<file path="src/rtl/sum_pack_buffer_if.sv">
// Bundles the controller-facing operand, strobe and status signals of the sum pack buffer.
// The master side is the calculator controller and the slave side is the buffer.
interface sum_pack_buffer_if #(
    parameter int unsigned DATA_W        = 32,
    parameter int unsigned MEM_WORD_SIZE = 64,
    parameter int unsigned CNT_W         = 16
);
    logic [DATA_W-1:0]        op_a;
    logic [DATA_W-1:0]        op_b;
    logic                     buffer_write;
    logic                     buffer_control;
    logic                     write;
    logic                     clear_i;
    logic [MEM_WORD_SIZE-1:0] buff_result;
    logic                     word_valid;
    logic [1:0]               half_valid;
    logic                     overflow;
    logic                     overrun;
    logic [CNT_W-1:0]         add_count;

    modport master (
        output op_a, op_b, buffer_write, buffer_control, write, clear_i,
        input  buff_result, word_valid, half_valid, overflow, overrun, add_count
    );

    modport slave (
        input  op_a, op_b, buffer_write, buffer_control, write, clear_i,
        output buff_result, word_valid, half_valid, overflow, overrun, add_count
    );
endinterface

</file>
<file path="src/rtl/sum_pack_buffer.sv">
// Adds the controller operands and packs two consecutive sums into one memory word,
// tracking half-valid status, sticky carry/overrun errors and a saturating add count.
module sum_pack_buffer #(
    parameter int unsigned DATA_W        = 32,
    parameter int unsigned MEM_WORD_SIZE = 64,
    parameter int unsigned CNT_W         = 16
) (
    input  logic             clk_i,
    input  logic             rst_i,
    sum_pack_buffer_if.slave bus
);
    localparam int unsigned SUM_W = DATA_W + 1;

    typedef enum logic [1:0] {
        S_EMPTY = 2'd0,
        S_HALF  = 2'd1,
        S_FULL  = 2'd2
    } state_t;

    state_t                   r_state;
    state_t                   w_state;
    logic [MEM_WORD_SIZE-1:0] r_buff;
    logic [MEM_WORD_SIZE-1:0] w_buff;
    logic [1:0]               r_half_valid;
    logic [1:0]               w_half_valid;
    logic                     r_word_valid;
    logic                     r_overflow;
    logic                     w_overflow;
    logic                     r_overrun;
    logic                     w_overrun;
    logic [CNT_W-1:0]         r_add_count;
    logic [CNT_W-1:0]         w_add_count;

    logic                     w_load;
    logic                     w_consume;
    logic [SUM_W-1:0]         w_sum_full;
    logic [DATA_W-1:0]        w_sum;
    logic                     w_carry;

    // Strobes are active-low; a consume has nothing to act on while empty.
    assign w_load     = ~bus.buffer_write;
    assign w_consume  = ~bus.write & (r_state != S_EMPTY);
    assign w_sum_full = SUM_W'(bus.op_a) + SUM_W'(bus.op_b);
    assign w_sum      = w_sum_full[DATA_W-1:0];
    assign w_carry    = w_sum_full[DATA_W];

    // Next-state and next-value logic; consume clears flags before a same-cycle load sets its half.
    always_comb begin
        w_state      = r_state;
        w_buff       = r_buff;
        w_half_valid = r_half_valid;
        w_overflow   = r_overflow;
        w_overrun    = r_overrun;
        w_add_count  = r_add_count;

        if (bus.clear_i) begin
            w_state      = S_EMPTY;
            w_buff       = '0;
            w_half_valid = '0;
            w_overflow   = 1'b0;
            w_overrun    = 1'b0;
            w_add_count  = '0;
        end else begin
            case (r_state)
                S_EMPTY: begin
                    if (w_load) w_state = S_HALF;
                end
                S_HALF: begin
                    if (w_consume)
                        w_state = w_load ? S_HALF : S_EMPTY;
                    else if (w_load && !r_half_valid[bus.buffer_control])
                        w_state = S_FULL;
                end
                S_FULL: begin
                    if (w_consume)
                        w_state = w_load ? S_HALF : S_EMPTY;
                end
                default: w_state = S_EMPTY;
            endcase

            if (w_load && r_half_valid[bus.buffer_control] && !w_consume)
                w_overrun = 1'b1;

            if (w_consume)
                w_half_valid = '0;

            if (w_load) begin
                w_half_valid[bus.buffer_control] = 1'b1;
                if (bus.buffer_control)
                    w_buff[MEM_WORD_SIZE-1:DATA_W] = w_sum;
                else
                    w_buff[DATA_W-1:0] = w_sum;
                w_overflow = r_overflow | w_carry;
                if (r_add_count != {CNT_W{1'b1}})
                    w_add_count = r_add_count + CNT_W'(1);
            end
        end
    end

    always_ff @(posedge clk_i) begin
        if (rst_i) begin
            r_state      <= S_EMPTY;
            r_buff       <= '0;
            r_half_valid <= '0;
            r_word_valid <= 1'b0;
            r_overflow   <= 1'b0;
            r_overrun    <= 1'b0;
            r_add_count  <= '0;
        end else begin
            r_state      <= w_state;
            r_buff       <= w_buff;
            r_half_valid <= w_half_valid;
            r_word_valid <= (w_state == S_FULL);
            r_overflow   <= w_overflow;
            r_overrun    <= w_overrun;
            r_add_count  <= w_add_count;
        end
    end

    assign bus.buff_result = r_buff;
    assign bus.half_valid  = r_half_valid;
    assign bus.word_valid  = r_word_valid;
    assign bus.overflow    = r_overflow;
    assign bus.overrun     = r_overrun;
    assign bus.add_count   = r_add_count;
endmodule

</file>
<file path="src/flat_wrapper.sv">
// flat-port wrapper written by rule: the top's interface ports become plain ports
module sum_pack_buffer_flat 
#(
    parameter int unsigned DATA_W        = 32,
    parameter int unsigned MEM_WORD_SIZE = 64,
    parameter int unsigned CNT_W         = 16
)
  (clk_i, rst_i, bus_op_a, bus_op_b, bus_buffer_write, bus_buffer_control, bus_write, bus_clear_i, bus_buff_result, bus_word_valid, bus_half_valid, bus_overflow, bus_overrun, bus_add_count);
  sum_pack_buffer_if #(.DATA_W(DATA_W), .MEM_WORD_SIZE(MEM_WORD_SIZE), .CNT_W(CNT_W)) bus_i ();
  input  logic clk_i;
  input  logic rst_i;
  input wire logic [$bits(bus_i.op_a)-1:0] bus_op_a;
  input wire logic [$bits(bus_i.op_b)-1:0] bus_op_b;
  input wire logic [$bits(bus_i.buffer_write)-1:0] bus_buffer_write;
  input wire logic [$bits(bus_i.buffer_control)-1:0] bus_buffer_control;
  input wire logic [$bits(bus_i.write)-1:0] bus_write;
  input wire logic [$bits(bus_i.clear_i)-1:0] bus_clear_i;
  output wire logic [$bits(bus_i.buff_result)-1:0] bus_buff_result;
  output wire logic [$bits(bus_i.word_valid)-1:0] bus_word_valid;
  output wire logic [$bits(bus_i.half_valid)-1:0] bus_half_valid;
  output wire logic [$bits(bus_i.overflow)-1:0] bus_overflow;
  output wire logic [$bits(bus_i.overrun)-1:0] bus_overrun;
  output wire logic [$bits(bus_i.add_count)-1:0] bus_add_count;
  assign bus_i.op_a = bus_op_a;
  assign bus_i.op_b = bus_op_b;
  assign bus_i.buffer_write = bus_buffer_write;
  assign bus_i.buffer_control = bus_buffer_control;
  assign bus_i.write = bus_write;
  assign bus_i.clear_i = bus_clear_i;
  assign bus_buff_result = bus_i.buff_result;
  assign bus_word_valid = bus_i.word_valid;
  assign bus_half_valid = bus_i.half_valid;
  assign bus_overflow = bus_i.overflow;
  assign bus_overrun = bus_i.overrun;
  assign bus_add_count = bus_i.add_count;
  sum_pack_buffer #(.DATA_W(DATA_W), .MEM_WORD_SIZE(MEM_WORD_SIZE), .CNT_W(CNT_W)) u_core (.clk_i(clk_i), .rst_i(rst_i), .bus(bus_i));
endmodule
</file>
<file path="config.mk">
export PLATFORM = asap7
export DESIGN_NAME = sum_pack_buffer_flat
export DESIGN_NICKNAME = d
export VERILOG_FILES = /design/src/rtl/sum_pack_buffer_if.sv /design/src/rtl/sum_pack_buffer.sv /design/src/flat_wrapper.sv
export SDC_FILE = /design/constraint.sdc
export NUM_CORES = 1
export LEC_CHECK = 0
export BUFFER_PORTS_ARGS = -buffer_cell BUFx2_ASAP7_75t_R
export CAP_MARGIN = 30
export CORE_MARGIN = 1.2
export CORE_UTILIZATION = 49
export CORNER = WC
export CTS_CLUSTER_DIAMETER = 5
export CTS_CLUSTER_SIZE = 20
export DETAILED_ROUTE_END_ITERATION = 8
export GPL_TIMING_DRIVEN = 0
export PLACE_DENSITY_LB_ADDON = 0.08
export REMOVE_ABC_BUFFERS = 1
export SYNTH_ARGS = -nofsm -noshare
export SYNTH_HDL_FRONTEND = slang
export SYNTH_SLANG_ARGS = --single-unit
</file>
<file path="constraint.sdc">
# times in ps, capacitances in fF
create_clock -name clk_i -period 750 [get_ports clk_i]
set_clock_uncertainty 15 [all_clocks]
set_input_delay 150 -clock clk_i [delete_from_list [all_inputs] [get_ports clk_i]]
set_output_delay 150 -clock clk_i [all_outputs]
set_load 5 [all_outputs]
</file>
== After elaboration in Yosys (flattened, before gate mapping) ==
Index checks and enable logic that the tools add are counted.

* Flip-flop bits (word level): 87
* Bits of input ports: 70
* Output and inout bits: 85
* Word-level logic and storage cells: 48

* Add/subtract/negate cells: 2
* Magnitude comparators: 2
* Equal/unequal tests: 4
* Mux-type cells: 14
* Bitwise logic cells: 6
* Reduce and logical (&&, ||, !) cells: 12

{| class="wikitable"
|+ Operators with widths
! cell !! number
|-
| adder 32 x 32 -> 33 bit || 1
|-
| adder 16 x 1 -> 16 bit, second input constant || 1
|-
| 2-to-1 mux 2 bit || 8
|-
| inequality test 16 bit, second input constant || 1
|-
| one-hot mux 2 bit (3 select lines) || 1
|-
| AND reduction 2 bit || 3
|-
| equality test 2 bit, second input constant || 2
|-
| logical AND 1 bit || 4
|-
| 2-to-1 mux 1 bit || 4
|-
| NOT 1 bit || 3
|-
| equality test 2 x 1 -> 1 bit, second input constant || 1
|-
| zero test 1 bit || 2
|-
| zero test 2 bit || 1
|-
| less-than comparator 1 x 2 -> 1 bit, second input constant || 1
|-
| OR 2 bit || 1
|-
| nonzero test 2 bit || 1
|-
| OR reduction 2 bit || 1
|-
| bitwise AND 1 bit || 1
|-
| demux 1 bit (select 1 bit) || 1
|-
| greater-or-equal comparator 1 bit, second input constant || 1
|-
| OR 1 bit || 1
|}

== Longest topological paths before layout ==
Gate-level depths: netlist (run 1).

* Depth in word-level cells: 9
* Gate-level depth with buffers: 11
* Gate-level depth less buffers: 10

== Least setup slack after synthesis (run 1) ==
Ideal clock, no wire load.

* Path kind: input -> register
* Start point: input port bus_op_b[0]
* End point: register u_core.r_buff[22], in the netlist u_core.bus.buff_result[22]
* Library setup time: 27.3 ps
* Data arrival time: 557.1 ps
* Data required time: 707.7 ps
* Setup slack: 150.6 ps
* Stages: 10
* Path buffers: 1
* Cells stage by stage: AND2x2 FAx1 INVx1 AO221x1 AO21x1 AO221x1 AO221x1 XOR2x2 OA211x2 BUFx3

* Word-level cells in the longest chain between the ends: 1

{| class="wikitable"
|+ RTL lines
! element !! line !! RTL
|-
| start: declaration || flat_wrapper.sv:13 || <nowiki>input wire logic [$bits(bus_i.op_b)-1:0] bus_op_b;</nowiki>
|-
| adder 32 x 32 -> 33 bit || sum_pack_buffer.sv:43 || <nowiki>assign w_sum_full = SUM_W'(bus.op_a) + SUM_W'(bus.op_b);</nowiki>
|-
| end signal: assignment || sum_pack_buffer.sv:111 || <nowiki>r_buff <= w_buff;</nowiki>
|-
| end: declaration || sum_pack_buffer.sv:22 || <nowiki>logic [MEM_WORD_SIZE-1:0] r_buff;</nowiki>
|}

Every way passes these cells.
A chain may end at the register's enable or synchronous reset.

== Worst setup path after layout (run 1) ==
Same ends and word-level chain as after synthesis.

==> results of run 1 <==
-- state kept, by name (all words and copies together) (netlist names) --
| name | cells |
|---|---|
| u_core.bus.overflow | 1 |
| u_core.bus.buff_result | 64 |
| u_core.bus.half_valid | 2 |
| u_core.bus.word_valid | 1 |
| u_core.bus.overrun | 1 |
| u_core.r_state | 1 |
| u_core.bus.add_count | 16 |
-- metal layers --
layer	part of all wire	track usage
M2	0.42	0.207
M3	0.47	0.175
M4	0.072	0.0219
M5	0.039	0.0261
M6	0	0
M7	0	0
-- synthesized netlist by cell type (8+ instances only) --
library cell / instances
AND3x1: 22
DFFHQNx1: 86
BUFx2: 89
OR2x2: 12
AND2x2: 74
AO221x1: 19
XOR2x2: 53
NOR2x1: 8
AO21x1: 83
OA211x2: 76
INVx1: 93
XNOR2x2: 9
NAND2x1: 44
MAJx2: 28
AND4x1: 10
-- layout make-up --
class | count | area share
multi-input cells | 470 | 0.523
flip-flops and latches | 86 | 0.255
inverters | 93 | 0.0414
well taps | 98 | 0.0290
clock buffers | 12 | 0.0133
clock inverters | 4 | 0.00355
repair buffers | 166 | 0.135
-- cells by family after synthesis --
logic type,after synthesis,synth area share
compound gates,195,0.240
xor+xnor,65,0.119
fa+ha+maj,29,0.0442
buf+inv,188,0.128
flops,86,0.286
simple gates,181,0.184
-- power by group through the flow --
stage | logic [mW] | clock network (mW) | registers, mW
after floorplan | 0.0668 | 0 | 0.117
after global placement | 0.0874 | 0 | 0.117
after detailed placement | 0.0896 | 0 | 0.117
after CTS | 0.0898 | 0.0639 | 0.112
after global routing | 0.0939 | 0.0674 | 0.112
final | 0.0894 | 0.0632 | 0.112
-- placed cells by master (no fill, tap or decap), drive strengths merged, types with 19 or more instances in the layout --
cell,count
MAJ,28
DFFHQN,86
OA211,76
XOR2,53
BUF,178
AND3,22
AND2,74
NAND2,44
AO221,19
AO21,83
INV,97
-- worst min path at each step --
stage,from,end,slack (ps),cells after the start
3_3_place_gp,u_core.bus.overrun,u_core.bus.overrun,64,1
3_5_place_dp,u_core.bus.overrun,u_core.bus.overrun,64,1
5_1_grt,bus_write,u_core.bus.word_valid,64,2
2_1_floorplan,u_core.bus.overrun,u_core.bus.overrun,61,1
4_1_cts,u_core.bus.overrun,u_core.bus.overrun,64,1
6_report,u_core.bus.overrun,u_core.bus.overrun,63,1
-- worst reg2reg max path, stage delays in order, from the launching register on --
cell,delay (ps)
DFFHQNx1,103
OR5x1,88
OR5x1,96
OR3x1,63
OR2x2,48
XNOR2x2,45
AND2x2,28
==> flow_summary.ini, run 1 <==
[floorplan]
die_h_um = 15.8
overall_die_area_um2 = 249
ios = 155
die_width_um = 15.8
initial_core_util = 0.498
std_cell_rows = 49
core_region_area_um2 = 176

[route]
wl_final_mm = 1.83
post_drt_wl_per_cell_um = 1.97
drcViolationCount = 0
m2_length_um = 762
route.m3.wl_um = 859
detail-route-antenna-nets = 0
route.vias.total = 6347
m4RoutedLength_um = 131
drtPass1Iterations = 3
vias_per_cell = 6.83
drt-initial-drc-count = 208

[place]
dpl.cell_count = 913
io_buffers = 154
post_dp_cell_area_um2 = 96.9
routabilityCongestion = 0.560
place_hpwl_mm = 1.53
post-place-ws_ps = 99.8

[setup_path]
worst-r2r-setup-slack_ps = 245
timing.critical_path.slowest_stage_cell = AO221x1
crit_type = in2reg
critical-path-top-cell-by-count = AO221x1
worstPathCellList = BUFx2 > AND2x2 > FAx1 > INVx1 > AO221x1 > AO21x1 > AO221x1 > AO221x1 > XOR2x2 > OA211x2
timing.critical_path.fanout_max = 5
critical_path_buf_inv_count = 2
max_stage_delay_ps = 65
worstSetupEndpointType = register
endpoint_of_the_worst_slack_reg_to_reg_timing_path = u_core.bus.add_count[10]
worst_ep_required_time_ps = 805
critPathCapture = u_core.bus.buff_result[22]
critPathTopFamily = compound AO/OA/AOI/OAI gates
worst_r2r_path_depth = 6
crit_cells = 10
crit_arrival_ps = 603
r2r-start = u_core.bus.add_count[4]
timing.critical_path.from_type = primary input
timing.critical_path.from = bus_op_b[0]

[hold_path]
hold_path_class = reg2reg

[sta]
slew_headroom = 0.279
final-hold-violation-count = 0
finalMaxSlewViolations = 0
final_critical_path_setup_slack_ps = 201
worstMarginPinSlew_ps = 231
final.min_clock_period_ps = 549
min_period_over_period = 0.731
report.final.setup_viol = 0
fin_tns_setup_ps = 0
fin_hold_ws_ps = 63.1
rsz0062_at_grt = no
maxClockFrequency_mhz = 1820

[clocking]
cts_tree = done
post_cts_resized = 0
hold_buffers = 0
ctsLongestPathBuffers = 2
clkSinkCount = 86
post_cts.repair.setup_buffers = 0
clk-insertion-delay-late_ps = 92
clock_root_buffer = BUFx4
htree_num_levels = 3
path_clk_slew_ps = 38
cts_buffers = 9

[cells_and_area]
fin_area_um2 = 98.5
areaGrowthSynthToFinish_pct = 12.2
layout-drive-gt1-share = 0.529
fillers = 1017
antenna_cells = 0
number_of_nets_at_the_end_of_the_flow = 897
multi_input_area_um2 = 51.5
area.sequential_um2 = 25.1
final_cell_count_without_fillers = 929
final_core_area_utilization = 0.558

[power]
power_density_nw_per_um2 = 2690
power.share.switching = 0.307
report.power.total_uw = 265
power.combinational.fraction = 0.337
irDropWorstVdd_v = 0.000974
internal_power_uw = 182
p_leak_nw = 1270
part_of_the_power_in_registers = 0.424
clock_power_share = 0.238
power_switching_uw = 81.2

[global_route]
grt_start_max_net_pins = 37
grt.overflow.total = 0
grt_pass1_vias = 6159
grt_first_pass_wirelength_mm = 2.88
gr-usage-all-layers = 0.0884

[synth]
unique_cell_type_count_in_the_yosys_netlist = 29
number_of_standard_cells_after_synthesis = 744
yosys_most_used_dff = DFFHQNx1
synth.largest_area_cell = DFFHQNx1
synth_seq_cells = 86
syn-mean-instance-area_um2 = 0.118
netlist_top_cells_area = DFFHQNx1, OA211x2, XOR2x2
sequential_to_total_area_share_from_yosys_stat = 0.286
yosysWarnings = 1
yosysTopAreaCellShare = 0.286
postSynth.asyncResetShare = 0
syn_area_um2 = 87.8

[run]
drv.max_cap_violation_count = 0

[outcome]
run_status = completed
No activity file was read; power rests on OpenSTA's default activity.
==> run 2: changes to the inputs <==
==> constraint.sdc (replaced) <==
# times in ps, capacitances in fF
create_clock -name clk_i -period 450 [get_ports clk_i]
set_clock_uncertainty 15 [all_clocks]
set_input_delay 90 -clock clk_i [delete_from_list [all_inputs] [get_ports clk_i]]
set_output_delay 90 -clock clk_i [all_outputs]
set_load 5 [all_outputs]
==> run 2 against run 1 <==
The run now ends with setup timing unresolved. Via count is 3.4% higher. Die area stayed put. Total power is 68% higher. Sequential share of layout area is 0.86 points lower. Worst setup slack worse by 210 ps. Worst hold slack worse by 52 ps. Critical path depth is 4 lower. Critical path type is now reg2reg. Largest cell class unchanged. Largest power group unchanged.
==> flow_summary.ini, run 2 (synthesis gave the netlist of run 1 again) <==
[setup_path]
critical-path-top-cell-by-count = OR5x1
timing.critical_path.from = u_core.bus.add_count[3]
timing.critical_path.slowest_stage_cell = OR5x1
crit_cells = 6
crit_type = reg2reg
worstPathCellList = OR5x1 > OR5x1 > OR3x1 > OR2x2 > XNOR2x2 > AND2x2
critPathCapture = u_core.bus.add_count[10]
timing.critical_path.from_type = register
crit_arrival_ps = 519
timing.critical_path.fanout_max = 3
r2r-start = u_core.bus.add_count[3]
worst_ep_required_time_ps = 507
worst_r2r_path_depth = 6
critical_path_buf_inv_count = 0
endpoint_of_the_worst_slack_reg_to_reg_timing_path = u_core.bus.add_count[10]
max_stage_delay_ps = 88
worst-r2r-setup-slack_ps = -12
critPathTopFamily = simple AND/OR/NAND/NOR gates
worstSetupEndpointType = register

[power]
clock_power_share = 0.236
irDropWorstVdd_v = 0.00162
part_of_the_power_in_registers = 0.420
power_density_nw_per_um2 = 4370
internal_power_uw = 308
power.combinational.fraction = 0.344
power_switching_uw = 137
p_leak_nw = 1330
power.share.switching = 0.306

[cells_and_area]
number_of_nets_at_the_end_of_the_flow = 937
layout-drive-gt1-share = 0.553
layout.cells.most_common_list = BUFx2, INVx1, DFFHQNx1
max_reg_flops = 64
antenna_cells = 0
final_cell_count_without_fillers = 969
layout_commonest_cell = BUFx2
areaGrowthSynthToFinish_pct = 16.2

[floorplan]
initial_core_util = 0.498
die_h_um = 15.8
overall_die_area_um2 = 249
ios = 155
std_cell_rows = 49
die_width_um = 15.8
core_region_area_um2 = 176

[clocking]
path_clk_slew_ps = 39
clock_root_buffer = BUFx4
clkSinkCount = 86
hold_buffers = 0
ctsLongestPathBuffers = 2
cts_tree = done
cts_buffers = 9
htree_num_levels = 3
clk-insertion-delay-late_ps = 91

[sta]
worstMarginPinSlew_ps = 227
slew_headroom = 0.291
fin_hold_ws_ps = 10.6
final-hold-violation-count = 0
final.min_clock_period_ps = 462
final_critical_path_setup_slack_ps = -12.0
fin_tns_setup_ps = -30.9
rsz0062_at_grt = yes
min_period_over_period = 1.03
finalMaxSlewViolations = 0
maxClockFrequency_mhz = 2160
report.final.setup_viol = 3

[route]
drtPass1Iterations = 4
wl_final_mm = 1.88
post_drt_wl_per_cell_um = 1.94
route.vias.total = 6560
drcViolationCount = 0
drt-initial-drc-count = 173
detail-route-antenna-nets = 0
vias_per_cell = 6.77

[run]
drv.max_cap_violation_count = 0

[global_route]
gr-usage-all-layers = 0.0904
grt_first_pass_wirelength_mm = 2.96
grt.overflow.total = 0
grt_start_max_net_pins = 37
grt_pass1_vias = 6342

[outcome]
failing_checks = setup timing
run_status = complete, but fails checks

[hold_path]
hold_path.startpoint = bus_write
hold_path_class = in2reg

[place]
dpl.cell_count = 913
place_hpwl_mm = 1.53
post-place-ws_ps = -140
io_buffers = 154
routabilityCongestion = 0.560
-- run 2: final cells by class --
cell class / count / area [um2]
inverter: 93 / 4.08
clock buffer: 12 / 1.31
sequential: 86 / 25.1
fill: 1024 / 74.5
timing repair buffer: 206 / 16.6
multi-input combinational: 470 / 51.7
tap: 98 / 2.86
clock inverter: 4 / 0.350
-- run 2: power groups by stage --
stage	Combinational [mW]	Clock (mW)	Sequential, mW
6_report	0.153	0.105	0.187
5_1_grt	0.161	0.112	0.187
4_1_cts	0.152	0.106	0.187
3_5_place_dp	0.149	0	0.195
3_3_place_gp	0.145	0	0.195
2_1_floorplan	0.111	0	0.194
-- run 2: worst min path at each step --
stage	end	slack (ps)	depth (start not counted)
after CTS	u_core.bus.word_valid	8	2
after global placement	u_core.bus.overrun	64	1
after global routing	u_core.bus.word_valid	4	2
final	u_core.bus.word_valid	11	2
after detailed placement	u_core.bus.overrun	64	1
after floorplan	u_core.bus.overrun	61	1
-- run 2: through the flow --
stage          area [um2]  power, mW  utilization
6_report              102      0.446        0.578
5_1_grt               102      0.461        0.578
4_1_cts               101      0.446        0.573
3_5_place_dp         96.9      0.343        0.549
3_3_place_gp         94.8      0.340        0.537
2_1_floorplan        80.7      0.305            -
-- run 2: repair_timing --
action / in CTS / in global routing
pin swaps: 26 / 25
endpoints found under the setup margin: 25 / 18
setup buffers: 32 / 8
gates resized for setup: 7 / 5
-- run 2: metal layers --
metal  GRT usage  vias up  wire length, um
M7             0        -                0
M6             0        0                0
M5        0.0261        0               74
M4        0.0217       85              129
M3         0.182      295              897
M2         0.210     3487              779
M1             -     2693                -
